File: src/rtl/tcam_pkg.sv
// Shared mode encoding for the routing TCAM.
package tcam_pkg;

    localparam logic [2:0] MODE_I   = 3'b000;
    localparam logic [2:0] MODE_W   = 3'b001;
    localparam logic [2:0] MODE_R   = 3'b010;
    localparam logic [2:0] MODE_F   = 3'b011;
    localparam logic [2:0] MODE_C   = 3'b100;
    localparam logic [2:0] MODE_RST = 3'b101;

    typedef enum logic [2:0] {
        ModeIdle    = MODE_I,
        ModeWrite   = MODE_W,
        ModeRead    = MODE_R,
        ModeFire    = MODE_F,
        ModeCompare = MODE_C,
        ModeReset   = MODE_RST,
        ModeRsvd6   = 3'b110,
        ModeRsvd7   = 3'b111
    } mode_e;

endpackage

File: src/rtl/tcam_prio_enc.sv
// Lowest-index priority encoder over the TCAM hit vector.
module tcam_prio_enc #(
    parameter int unsigned Words = 16,
    parameter int unsigned IdxW  = 4
) (
    input  logic [Words-1:0] i_hit,
    output logic [IdxW-1:0]  o_idx,
    output logic             o_any
);

    // Scan from the top down so the lowest set index is the last one written
    always_comb begin
        o_idx = '0;
        o_any = |i_hit;
        for (int i = int'(Words) - 1; i >= 0; i--) begin
            if (i_hit[i]) begin
                o_idx = IdxW'(i);
            end
        end
    end

endmodule

File: src/rtl/tcam_mem.sv
// Neuromorphic routing TCAM: ternary lookup of spike packet IDs to destination IDs.
module tcam_mem
    import tcam_pkg::*;
#(
    parameter int unsigned ID_Width    = 4,
    parameter int unsigned AddressSize = 4,
    parameter int unsigned Bits        = 8,
    parameter int unsigned Words       = 2 ** AddressSize,
    parameter int unsigned BankSize    = 1
) (
    input  logic                   clk,
    input  logic                   rst_n,
    input  logic [2:0]             MODE,
    input  logic [ID_Width-1:0]    PacketID_In,
    input  logic [Bits-1:0]        Data_In,
    input  logic [Bits-1:0]        Mskb_In,
    input  logic [AddressSize-1:0] A_In,
    input  logic                   Dcs_In,
    input  logic                   Vbe_In,
    input  logic                   Vbi_In,
    output logic [Bits-1:0]        Data_Out,
    output logic                   Vbo_Out,
    output logic [Words-1:0]       HitLine_Out,
    output logic [BankSize-1:0]    Hit_Out,
    output logic [ID_Width-1:0]    DstID_Out,
    output logic                   Fire_Vld_Out
);

    localparam int unsigned WordsPerBank = Words / BankSize;

    mode_e w_mode;
    assign w_mode = mode_e'(MODE);

    // Entry storage
    logic [Bits-1:0]  r_data [Words];
    logic [Bits-1:0]  r_care [Words];
    logic [Words-1:0] r_valid;

    // Registered outputs
    logic [Bits-1:0]     r_data_out;
    logic                r_vbo;
    logic [Words-1:0]    r_hitline;
    logic [BankSize-1:0] r_hit;
    logic [ID_Width-1:0] r_dst;
    logic                r_fire_vld;

    // Search key/mask and lookup results
    logic [Bits-1:0]        w_key;
    logic [Bits-1:0]        w_mask;
    logic [Words-1:0]       w_hitline;
    logic [BankSize-1:0]    w_bank_hit;
    logic [AddressSize-1:0] w_hit_idx;
    logic                   w_any_hit;
    logic [ID_Width-1:0]    w_fire_dst;

    // Fire searches only the key field with the packet ID; compare uses the raw bus
    always_comb begin
        w_key  = Data_In;
        w_mask = Mskb_In;
        if (w_mode == ModeFire) begin
            w_key                       = '0;
            w_key[Bits-1 -: ID_Width]   = PacketID_In;
            w_mask                      = '0;
            w_mask[Bits-1 -: ID_Width]  = '1;
        end
    end

    // A bit mismatches only if both the search mask and the entry care bit select it
    for (genvar e = 0; e < Words; e++) begin : g_match
        assign w_hitline[e] = r_valid[e] &&
                              (((r_data[e] ^ w_key) & w_mask & r_care[e]) == '0);
    end

    // Per-bank OR of the hit vector
    always_comb begin
        w_bank_hit = '0;
        for (int b = 0; b < int'(BankSize); b++) begin
            w_bank_hit[b] = |w_hitline[b*WordsPerBank +: WordsPerBank];
        end
    end

    tcam_prio_enc #(
        .Words (Words),
        .IdxW  (AddressSize)
    ) u_prio_enc (
        .i_hit (w_hitline),
        .o_idx (w_hit_idx),
        .o_any (w_any_hit)
    );

    assign w_fire_dst = r_data[w_hit_idx][ID_Width-1:0];

    // Entry array: cleared by either reset, updated by writes
    always_ff @(posedge clk or negedge rst_n) begin
        if (!rst_n) begin
            for (int e = 0; e < int'(Words); e++) begin
                r_data[e] <= '0;
                r_care[e] <= '1;
            end
            r_valid <= '0;
        end else if (w_mode == ModeReset) begin
            for (int e = 0; e < int'(Words); e++) begin
                r_data[e] <= '0;
                r_care[e] <= '1;
            end
            r_valid <= '0;
        end else if (w_mode == ModeWrite) begin
            if (Dcs_In) begin
                r_data[A_In] <= Data_In;
            end else begin
                r_care[A_In] <= Mskb_In;
            end
            if (Vbe_In) begin
                r_valid[A_In] <= Vbi_In;
            end
        end
    end

    // Output registers: each result holds until its own operation refreshes it
    always_ff @(posedge clk or negedge rst_n) begin
        if (!rst_n) begin
            r_data_out <= '0;
            r_vbo      <= 1'b0;
            r_hitline  <= '0;
            r_hit      <= '0;
            r_dst      <= '0;
            r_fire_vld <= 1'b0;
        end else begin
            r_fire_vld <= 1'b0;
            case (w_mode)
                ModeRead: begin
                    r_data_out <= Dcs_In ? r_data[A_In] : r_care[A_In];
                    r_vbo      <= Vbe_In ? r_valid[A_In] : 1'b0;
                end
                ModeCompare: begin
                    r_hitline <= w_hitline;
                    r_hit     <= w_bank_hit;
                end
                ModeFire: begin
                    r_hitline  <= w_hitline;
                    r_hit      <= w_bank_hit;
                    r_dst      <= w_any_hit ? w_fire_dst : '0;
                    r_fire_vld <= w_any_hit;
                end
                ModeReset: begin
                    r_data_out <= '0;
                    r_vbo      <= 1'b0;
                    r_hitline  <= '0;
                    r_hit      <= '0;
                    r_dst      <= '0;
                end
                default: ;
            endcase
        end
    end

    assign Data_Out     = r_data_out;
    assign Vbo_Out      = r_vbo;
    assign HitLine_Out  = r_hitline;
    assign Hit_Out      = r_hit;
    assign DstID_Out    = r_dst;
    assign Fire_Vld_Out = r_fire_vld;

endmodule

File: config.mk
export PLATFORM = asap7
export DESIGN_NAME = tcam_mem
export DESIGN_NICKNAME = d
export VERILOG_FILES = /design/src/rtl/tcam_pkg.sv /design/src/rtl/tcam_prio_enc.sv /design/src/rtl/tcam_mem.sv
export SDC_FILE = /design/constraint.sdc
export NUM_CORES = 1
export LEC_CHECK = 0
export BUFFER_PORTS_ARGS = -buffer_cell BUFx2_ASAP7_75t_R
export CAP_MARGIN = 30
export CORE_MARGIN = 1
export CORE_UTILIZATION = 63
export CORNER = TC
export DETAILED_ROUTE_END_ITERATION = 7
export GPL_TIMING_DRIVEN = 0
export PLACE_DENSITY = 0.83
export SLEW_MARGIN = 20
export SYNTH_ARGS = -nofsm -noshare
export SYNTH_HDL_FRONTEND = slang
export SYNTH_SLANG_ARGS = --single-unit
File: constraint.sdc
# times in ps, capacitances in fF
create_clock -name clk -period 730 [get_ports clk]
set_clock_uncertainty 15 [all_clocks]
set_input_delay 146 -clock clk [delete_from_list [all_inputs] [get_ports clk]]
set_output_delay 146 -clock clk [all_outputs]
set_load 3 [all_outputs]
==> results of run 1 <==
## where the power goes
group          internal (mW)  leakage (nW)  switching [mW]
Clock                  0.202          11.0           0.176
Sequential             0.565          52.7           0.163
Combinational          0.388           164           0.367
Total                   1.15           228           0.706
## stage by stage
stage          utilization [%]  hold WS (ps)  cells
6_report                  70.6          35.1   2764
5_1_grt                   70.6          33.5   2764
4_1_cts                   70.6          37.3   2764
3_5_place_dp              69.1          42.3   2736
3_3_place_gp              68.7          42.2   2732
2_1_floorplan                -          40.1   2521
## cell families (layout without fill, tap and decap cells)
| group | Yosys count | count (layout) | share of synthesized area [%] |
|---|---|---|---|
| other cells | 1 | 303 | 0.0144 |
| buf+inv | 408 | 491 | 7.86 |
| compound gates | 689 | 689 | 27.1 |
| simple gates | 703 | 703 | 21.0 |
| flops | 303 | 303 | 37.9 |
| xor+xnor | 115 | 115 | 6.09 |
## cells in the final DEF, fill, tap and decap left out, drive strengths merged, types with 3 or more instances in the layout
cell       instances
NAND3              6
AOI221             3
OAI21             26
OAI22            149
NOR2              37
INV              221
DFFASRHQN        303
OR4               18
OA211            162
OA222              4
TIEHI            303
AO32              25
XNOR2             54
OA33               4
AND5               7
OR5               17
AOI211            10
XOR2              61
AND4              18
OA21             188
NOR3               3
AND3              60
AO221             12
AND2              34
BUF              270
NAND2            331
AO21              80
AO33               4
OR3              151
AOI21             10
OA31               4
OR2               21
AO211              3
## final timing paths
kind / startpoint / endpoint / slack [ps] / cells past startpoint
min in group clk: Data_Out[4]$_DFFE_PN0P_ / Data_Out[4]$_DFFE_PN0P_ / 42 / 1
max reg2reg: r_data[22]$_DFFE_PN0P_ / DstID_Out[1]$_DFFE_PN0P_ / 119 / 14
min: rst_n / r_data[40]$_DFFE_PN0P_ / 35 / 1
min reg2reg: Data_Out[4]$_DFFE_PN0P_ / Data_Out[4]$_DFFE_PN0P_ / 42 / 1
max: MODE[1] / DstID_Out[1]$_DFFE_PN0P_ / 81 / 17
max in group asynchronous: rst_n / r_care[96]$_DFFE_PN1P_ / 430 / 3
## final cells by class
type / count / area, um2
Multi-Input combinational cell: 1507 / 164
Fill cell: 2380 / 139
Sequential cell: 303 / 115
Buffer: 189 / 14.2
Tie cell: 303 / 13.3
Inverter: 219 / 9.59
Clock buffer: 26 / 7.00
Timing Repair Buffer: 55 / 5.57
Tap cell: 160 / 4.67
Clock inverter: 2 / 0.146
## worst max-delay path, stage by stage
cell and delay, ps:
BUFx2 25, NAND2x2 18, BUFx6f 27, BUFx3 32, OAI21x1 23, AND2x2 47
XNOR2x2 44, OA33x2 45, AND3x1 30, OR3x1 33, BUFx3 28, NOR2x1 42
BUFx2 48, OA211x2 35, OR3x1 17, AND3x1 25, AO221x1 21
## sequential cells by signal (all words and copies together) (netlist names)
register and flops:
Data_Out 8, r_care 128, Hit_Out 1, Fire_Vld_Out 1, r_valid 16, DstID_Out 4
HitLine_Out 16, r_data 128, Vbo_Out 1
## routing by layer
layer,share of wire (%),track usage [%],vias up
M6,0.53,0.131,4
M2,26,45.2,13700
M7,0.0098,0.00988,-
M5,6.4,7.58,63
M3,45,40.4,3697
M1,-,-,8207
M4,22,11.0,597
==> impl_metrics.yaml, run 1 <==
outcome:
  outcome: "finished, final reports clean"
die:
  core_area_um2: 472
  rows: 80
  die_width_um: 23.9
  io_pins: 63
  die_h_um: 23.9
  die_area_um2: 572
  start_util_pct: 64.1
clock_network:
  clock-sinks: 303
  cts_tree: "done"
  cts.repair.resized: 0
  postCtsHoldBufs: 0
  htreeDepth: 1
  cts_setup_buffers: 0
  cts_buffers: 18
  clkSlewWorstSetupHoldPaths_ps: 16
  root_buffer: "BUFx8"
  clk_latency_ps: 93
  clock_path_buffers: 3
critical_path:
  cp.arrival_ps: 703
  worstSetupPathType: "primary input to flip-flop"
  crit_fanout: 10
  cp.required_ps: 784
  cp-start-kind: "primary input"
  cp-end-kind: "flip-flop"
timing:
  worst_pin_slew_ps: 188
  fin_ws_ps: 80.7
  finalSetupTns_ps: 0
  timing.slew.headroom_pct: 41.2
  fmax_mhz: 1540
  period_share_pct: 88.9
  rsz0062_at_grt: "false"
  hold_viol: 0
  timing.final.crit_period_ps: 649
  drv_slew: 0
  setup_viol: 0
routing:
  ant_nets: 0
  drtPass1Iterations: 5
  m4_length_um: 2220
  drt_wl_total_um: 10200
  viasPerCell: 9.49
  drc_errors: 0
  dr.first_iter.drc_count: 1028
  vias: 26200
  wire_per_inst_um: 3.71
  route.layer.m2.wl_um: 2680
  wl_m3_um: 4630
finish:
  stdcell_area_um2: 333
  diodes: 0
  area_growth_pct: 10.1
  drive_above_1_share_pct: 31.4
  nets: 2628
power:
  peakVddDrop_uv: 4830
  total_power_mw: 1.86
  power_density_nw_per_um2: 5580
  power_leakage_nw: 228
global_routing:
  grt_pass1_vias: 21700
  grtUsageTotal_pct: 21.0
  overflow: 0
  grt_max_degree: 85
  grt_first_pass_wirelength_um: 14100
synth:
  synth_common_cells: "NAND2x1, DFFASRHQNx1, INVx1"
  yosys_warnings: 1
  syn-cell-area_um2: 303
  synthFlopType: "DFFASRHQNx1"
  ys_async_sr_fraction_pct: 100
  synth_top_area_cell: "DFFASRHQNx1"
  syn_area_per_cell_um2: 0.137
  synth-seq-cells: 303
  syn-instance-count: 2219
  synth_top_area_share_pct: 37.9
  synth.most_common_cell: "NAND2x1"
  synth_top_cells_by_area: "DFFASRHQNx1, NAND2x1, OAI22x1"
  yosysSeqAreaShare_pct: 37.9
  synth_cell_type_count: 43
place:
  dpl_cell_area_um2: 326
  portBuffers: 51
  place.gp.congestion: 0.765
  dpl.hpwl_um: 8000
  pre_cts_slack_ps: 4.68
min_path:
  min_path_type: "primary input to asynchronous set/reset pin"
run:
  cap_violations: 0
Power figures use the tool's default switching activity.
==> run 2, diff against run 1 <==
- ABC_AREA: default -> 1
==> run 2 against run 1 <==
  * Critical path depth up 7
  * Routed wire length shrank 7.4%
  * Non-clock buffer count fell by 31
  * Global-route usage fell by 1.2 points
  * Setup slack worse by 5.6 ps
  * Worst hold slack improved by 8.6 ps
  * Area after synthesis shrank 2.8%
  * Critical path type unchanged
==> impl_metrics.yaml, run 2 <==
outcome:
  outcome: "finished, final reports clean"
timing:
  period_share_pct: 89.7
  timing.slew.headroom_pct: 48.3
  finalSetupTns_ps: 0
  rsz0062_at_grt: "false"
  holdWs_ps: 43.7
  worst_pin_slew_ps: 165
  fin_ws_ps: 75.0
  timing.final.crit_period_ps: 655
  hold_viol: 0
  setup_viol: 0
  drv_slew: 0
  fmax_mhz: 1530
power:
  p_sw_uw: 600
  power_leakage_nw: 218
  peakVddDrop_uv: 2740
  clkPwrFrac_pct: 25.6
  p_int_uw: 929
  total_power_mw: 1.53
  power.share.combinational_pct: 36.6
  power_density_nw_per_um2: 4680
  p_seq_share_pct: 37.9
  swShare_pct: 39.2
finish:
  area_growth_pct: 10.9
  drive_above_1_share_pct: 17.6
  stdcell_area_um2: 327
  top_regs: "r_care x128, r_data x128"
  nets: 2650
  final_common_cell: "INVx1"
  fillers: 2344
  mostFrequentLayoutCells: "INVx1, DFFASRHQNx1, TIEHIx1, NOR2x1, BUFx2"
  post-route-util_pct: 71.1
  diodes: 0
  finalNonFillerCells: 2788
critical_path:
  slowest_delay_ps: 41
  path_cells: "BUFx2 > NAND3x2 > BUFx12f > BUFx12f > NAND2x1 > BUFx3 > INVx1 > OR3x1 > NAND2x1 > NOR2x1 > NAND2x1 > INVx1 > OAI21x1 > AOI21x1 > OAI21x1 > AOI21x1 > OAI21x1 > NAND2x2 > BUFx3 > NOR2x1 > OAI21x1 > AOI21x1 > NOR2x1 > OAI21x1"
  cp.required_ps: 782
  r2r-start: "r_data[42]$_DFFE_PN0P_"
  crit_family: "simple AND/OR/NAND/NOR gates"
  cpMostUsedCell: "OAI21x1"
  reg2reg_depth: 19
  endpoint: "DstID_Out[2]$_DFFE_PN0P_"
  worstSetupPathType: "primary input to flip-flop"
  timing.rr.end: "DstID_Out[2]$_DFFE_PN0P_"
  cp-end-kind: "flip-flop"
  path_buf_inv: 7
  cp.arrival_ps: 707
  crit_cells: 24
  r2r_slack_ps: 212
  crit_path_start: "MODE[1]"
  critPathSlowestCell: "BUFx3"
  crit_fanout: 10
  cp-start-kind: "primary input"
min_path:
  min_path_type: "flip-flop to flip-flop"
global_routing:
  grt_pass1_vias: 21400
  grt_first_pass_wirelength_um: 13200
  grt_max_degree: 65
  overflow: 0
  grtUsageTotal_pct: 19.8
synth:
  synth_top_area_cell: "DFFASRHQNx1"
  synth_top_cells_by_area: "DFFASRHQNx1, NOR2x1, AO32x1"
  yosysSeqAreaShare_pct: 39.0
  synth_cell_type_count: 41
  syn_area_per_cell_um2: 0.132
  synth_top_area_share_pct: 39.0
  synthFlopType: "DFFASRHQNx1"
  synth-seq-cells: 303
  yosys_warnings: 1
  syn-cell-area_um2: 295
  synth.most_common_cell: "INVx1"
  synth_common_cells: "INVx1, DFFASRHQNx1, NOR2x1"
  syn-instance-count: 2234
  ys_async_sr_fraction_pct: 100
die:
  start_util_pct: 64.1
  rows: 79
  die_width_um: 23.6
  die_h_um: 23.6
  die_area_um2: 558
  io_pins: 63
  core_area_um2: 460
clock_network:
  htreeDepth: 1
  cts_buffers: 18
  cts.repair.resized: 0
  cts_setup_buffers: 0
  root_buffer: "BUFx8"
  clock_path_buffers: 3
  postCtsHoldBufs: 0
  clkSlewWorstSetupHoldPaths_ps: 16
  clk_latency_ps: 94
  cts_tree: "done"
  clock-sinks: 303
routing:
  dr.first_iter.drc_count: 819
  drc_errors: 0
  vias: 25200
  ant_nets: 0
  drt_wl_total_um: 9480
  viasPerCell: 9.05
  drtPass1Iterations: 5
  wire_per_inst_um: 3.40
place:
  pre_cts_slack_ps: 2.83
  dpl.cell_count: 2756
  portBuffers: 57
  dpl.hpwl_um: 7470
  dpl_cell_area_um2: 319
  place.gp.congestion: 0.714
run:
  cap_violations: 0
## run 2: changes by cell type after synthesis, moves of 67 or more
cell     delta
OA21x2    -139
AO22x1    +105
OAI21x1    +75
NOR2x1    +252
NAND2x1   -212
AO32x1    +122
OA211x2   -119
AO21x1     +94
OR3x1     -104
INVx1     +145
AOI21x1    +67
OAI22x1   -146
## run 2: kinds of logic (layout without fill, tap and decap cells)
kind of cell,Yosys count,count (layout),share of synthesized area (%)
AO/OA/AOI/OAI,770,770,29.9
XOR/XNOR,48,48,2.62
buffers and inverters,525,619,9.93
flip-flops,303,303,39.0
other,1,303,0.0149
AND/OR/NAND/NOR,587,587,18.5
## run 2: routing by layer
layer / wire length, um / GRT usage, % / vias to the layer above / share of wire [%]
M1: - / - / 8131 / -
M4: 2090 / 9.38 / 532 / 22
M6: 45 / 0.0774 / 14 / 0.47
M3: 4400 / 39.3 / 3410 / 46
M2: 2410 / 42.6 / 13100 / 25
M5: 498 / 5.97 / 58 / 5.3
M7: 34 / 0.582 / - / 0.36
## run 2: final cells by class
| class | instances | area (um2) | share of cell area [%] |
|---|---|---|---|
| Multi-Input combinational cell | 1405 | 150 | 46.0 |
| Buffer | 151 | 12.6 | 3.86 |
| Tie cell | 303 | 13.3 | 4.06 |
| Timing Repair Buffer | 62 | 6.44 | 1.97 |
| Clock inverter | 4 | 0.919 | 0.281 |
| Inverter | 374 | 16.6 | 5.08 |
| Tap cell | 158 | 4.61 | 1.41 |
| Sequential cell | 303 | 115 | 35.2 |
| Clock buffer | 28 | 7.04 | 2.16 |
## run 2: how the worst min path moves through the flow
stage	to	slack, ps	startpoint	cells past startpoint
after global routing	r_data[47]$_DFFE_PN0P_	46	rst_n	1
after global placement	Hit_Out$_DFFE_PN0P_	44	Hit_Out$_DFFE_PN0P_	1
after CTS	HitLine_Out[1]$_DFFE_PN0P_	44	HitLine_Out[1]$_DFFE_PN0P_	1
after floorplan	HitLine_Out[1]$_DFFE_PN0P_	41	HitLine_Out[1]$_DFFE_PN0P_	1
after detailed placement	HitLine_Out[1]$_DFFE_PN0P_	44	HitLine_Out[1]$_DFFE_PN0P_	1
final	HitLine_Out[1]$_DFFE_PN0P_	44	HitLine_Out[1]$_DFFE_PN0P_	1
## run 2: power by group through the flow
stage          logic (mW)  registers (mW)  clock network [mW]
2_1_floorplan       0.434           0.564                   0
3_3_place_gp        0.528           0.586                   0
3_5_place_dp        0.539           0.584                   0
4_1_cts             0.542           0.576               0.385
5_1_grt             0.571           0.581               0.400
6_report            0.559           0.579               0.391
==> run 3, diff against run 2 <==
- CORE_MARGIN: 1 -> 0.75
- REMOVE_ABC_BUFFERS: default -> 1
==> run 3 against run 2 <==
  * Critical path type unchanged
  * Largest power group unchanged
  * Clock power shrank 4%
  * Sequential power shrank 2%
  * Sequential share of layout area grew 0.41 points
  * Highest routed layer is now M6
  * Routed wire length shrank 17%
  * Count of clock-buffer cells in the layout is the same
  * Setup slack lost 70 ps
==> impl_metrics.yaml, run 3 (synthesis gave the netlist of run 2 again) <==
global_routing:
  grt_max_degree: 73
  use_m2_pct: 40.9
  overflow: 0
  grt_first_pass_wirelength_um: 11700
  use_m4_pct: 4.14
  grtUsageTotal_pct: 17.4
  grt_pass1_vias: 20100
  gr-max-usage-layer: "M2"
  grt_use_m3_pct: 37.4
die:
  die_width_um: 23.1
  core_area_um2: 461
  die_area_um2: 535
  rows: 79
  start_util_pct: 63.9
  die_h_um: 23.1
  io_pins: 63
critical_path:
  path_cells: "BUFx2 > INVx3 > OAI21x1 > INVx2 > OA211x2 > OA21x2 > OR5x1 > NAND2x2 > NOR2x1 > NAND2x1 > NAND2x2 > INVx2 > NAND2x1 > AO21x1 > AOI21x1 > OAI21x1 > OAI21x1"
  crit_path_start: "MODE[0]"
  cp.required_ps: 781
  timing.rr.end: "DstID_Out[0]$_DFFE_PN0P_"
  path_buf_inv: 4
  slowest_delay_ps: 71
  cpMostUsedCell: "OAI21x1"
  crit_fanout: 17
  cp.arrival_ps: 776
  cp-end-kind: "flip-flop"
  r2r_slack_ps: 175
  reg2reg_depth: 18
  r2r-start: "r_data[0]$_DFFE_PN0P_"
  crit_cells: 17
  critPathSlowestCell: "OR5x1"
  worstSetupPathType: "primary input to flip-flop"
  crit_family: "compound AO/OA/AOI/OAI gates"
  cp-start-kind: "primary input"
finish:
  post-route-util_pct: 70.1
  stdcell_area_um2: 323
  finalNonFillerCells: 2707
  nets: 2571
  diodes: 0
  final_common_cell: "INVx1"
  top_regs: "r_care x128, r_data x128"
  drive_above_1_share_pct: 15.1
  mostFrequentLayoutCells: "INVx1, DFFASRHQNx1, TIEHIx1, NOR2x1, AO21x1"
  area_growth_pct: 9.65
min_path:
  hold_depth: 1
  min_path_type: "flip-flop to flip-flop"
  hold_end: "Data_Out[3]$_DFFE_PN0P_"
  hold_start: "Data_Out[3]$_DFFE_PN0P_"
routing:
  vias: 23500
  drc_errors: 0
  wire_per_inst_um: 2.90
  ant_nets: 0
  drtPass1Iterations: 6
  dr.first_iter.drc_count: 798
  viasPerCell: 8.69
  drt_wl_total_um: 7860
power:
  total_power_mw: 1.47
  power_leakage_nw: 215
  power_density_nw_per_um2: 4560
  peakVddDrop_uv: 3130
place:
  portBuffers: 62
  dpl.cell_count: 2643
  dpl.hpwl_um: 5660
  pre_cts_slack_ps: -218
  dpl_cell_area_um2: 312
  place.gp.congestion: 0.620
timing:
  timing.final.crit_period_ps: 725
  setup_viol: 0
  period_share_pct: 99.3
  drv_slew: 0
  fmax_mhz: 1380
  rsz0062_at_grt: "false"
  fin_ws_ps: 4.81
  worst_pin_slew_ps: 221
  finalSetupTns_ps: 0
  hold_viol: 0
  timing.slew.headroom_pct: 30.9
  holdWs_ps: 43.0
clock_network:
  cts_buffers: 18
  htreeDepth: 1
  clock-sinks: 303
  clk_latency_ps: 92
  cts_tree: "done"
  root_buffer: "BUFx8"
  clock_path_buffers: 3
  clkSlewWorstSetupHoldPaths_ps: 18
outcome:
  outcome: "finished, final reports clean"
run:
  cap_violations: 0
[run 3: worst max path at each step]
stage / endpoint
after floorplan: DstID_Out[0]$_DFFE_PN0P_
after global placement: r_care[19]$_DFFE_PN1P_
after detailed placement: DstID_Out[1]$_DFFE_PN0P_
after CTS: DstID_Out[1]$_DFFE_PN0P_
after global routing: DstID_Out[0]$_DFFE_PN0P_
final: DstID_Out[0]$_DFFE_PN0P_
[run 3: timing repair]
action / CTS / global route
pin swaps: 6 / 3
endpoints found under the setup margin: 4 / 4
resized for setup: 3 / 7
hold buffers: 0 / 0
setup buffers: 16 / 14
gates cloned: 4 / 0
[run 3: final cells by class]
class                      instances  area (um2)
clock inverter                     2       0.160
timing repair buffer             130        15.1
clock buffer                      28        7.01
inverter                         374        16.6
multi-input combinational       1409         151
fill                            2263         138
tap                              158        4.61
sequential                       303         115
tie                              303        13.3
[run 3: per-layer routing]
| metal | part of all wire, % | up-vias | wire length [um] |
|---|---|---|---|
| M2 | 27 | 12700 | 2150 |
| M4 | 19 | 173 | 1500 |
| M3 | 52 | 2620 | 4050 |
| M6 | 0.013 | 0 | 1 |
| M7 | 0 | - | 0 |
| M1 | - | 7980 | - |
| M5 | 2.1 | 4 | 163 |
[run 3: report_power, final]
| part | internal [mW] | switching, mW |
|---|---|---|
| combinational | 0.231 | 0.301 |
| sequential | 0.492 | 0.0762 |
| clock | 0.200 | 0.174 |
| total | 0.923 | 0.551 |
[run 3: worst register-to-register path: cells and delay by family (launching register included)]
| kind | cells | stage delay (ps) |
|---|---|---|
| flip-flops | 1 | 80 |
| buffers and inverters | 3 | 118 |
| AND/OR/NAND/NOR | 9 | 234 |
| AO/OA/AOI/OAI | 6 | 102 |
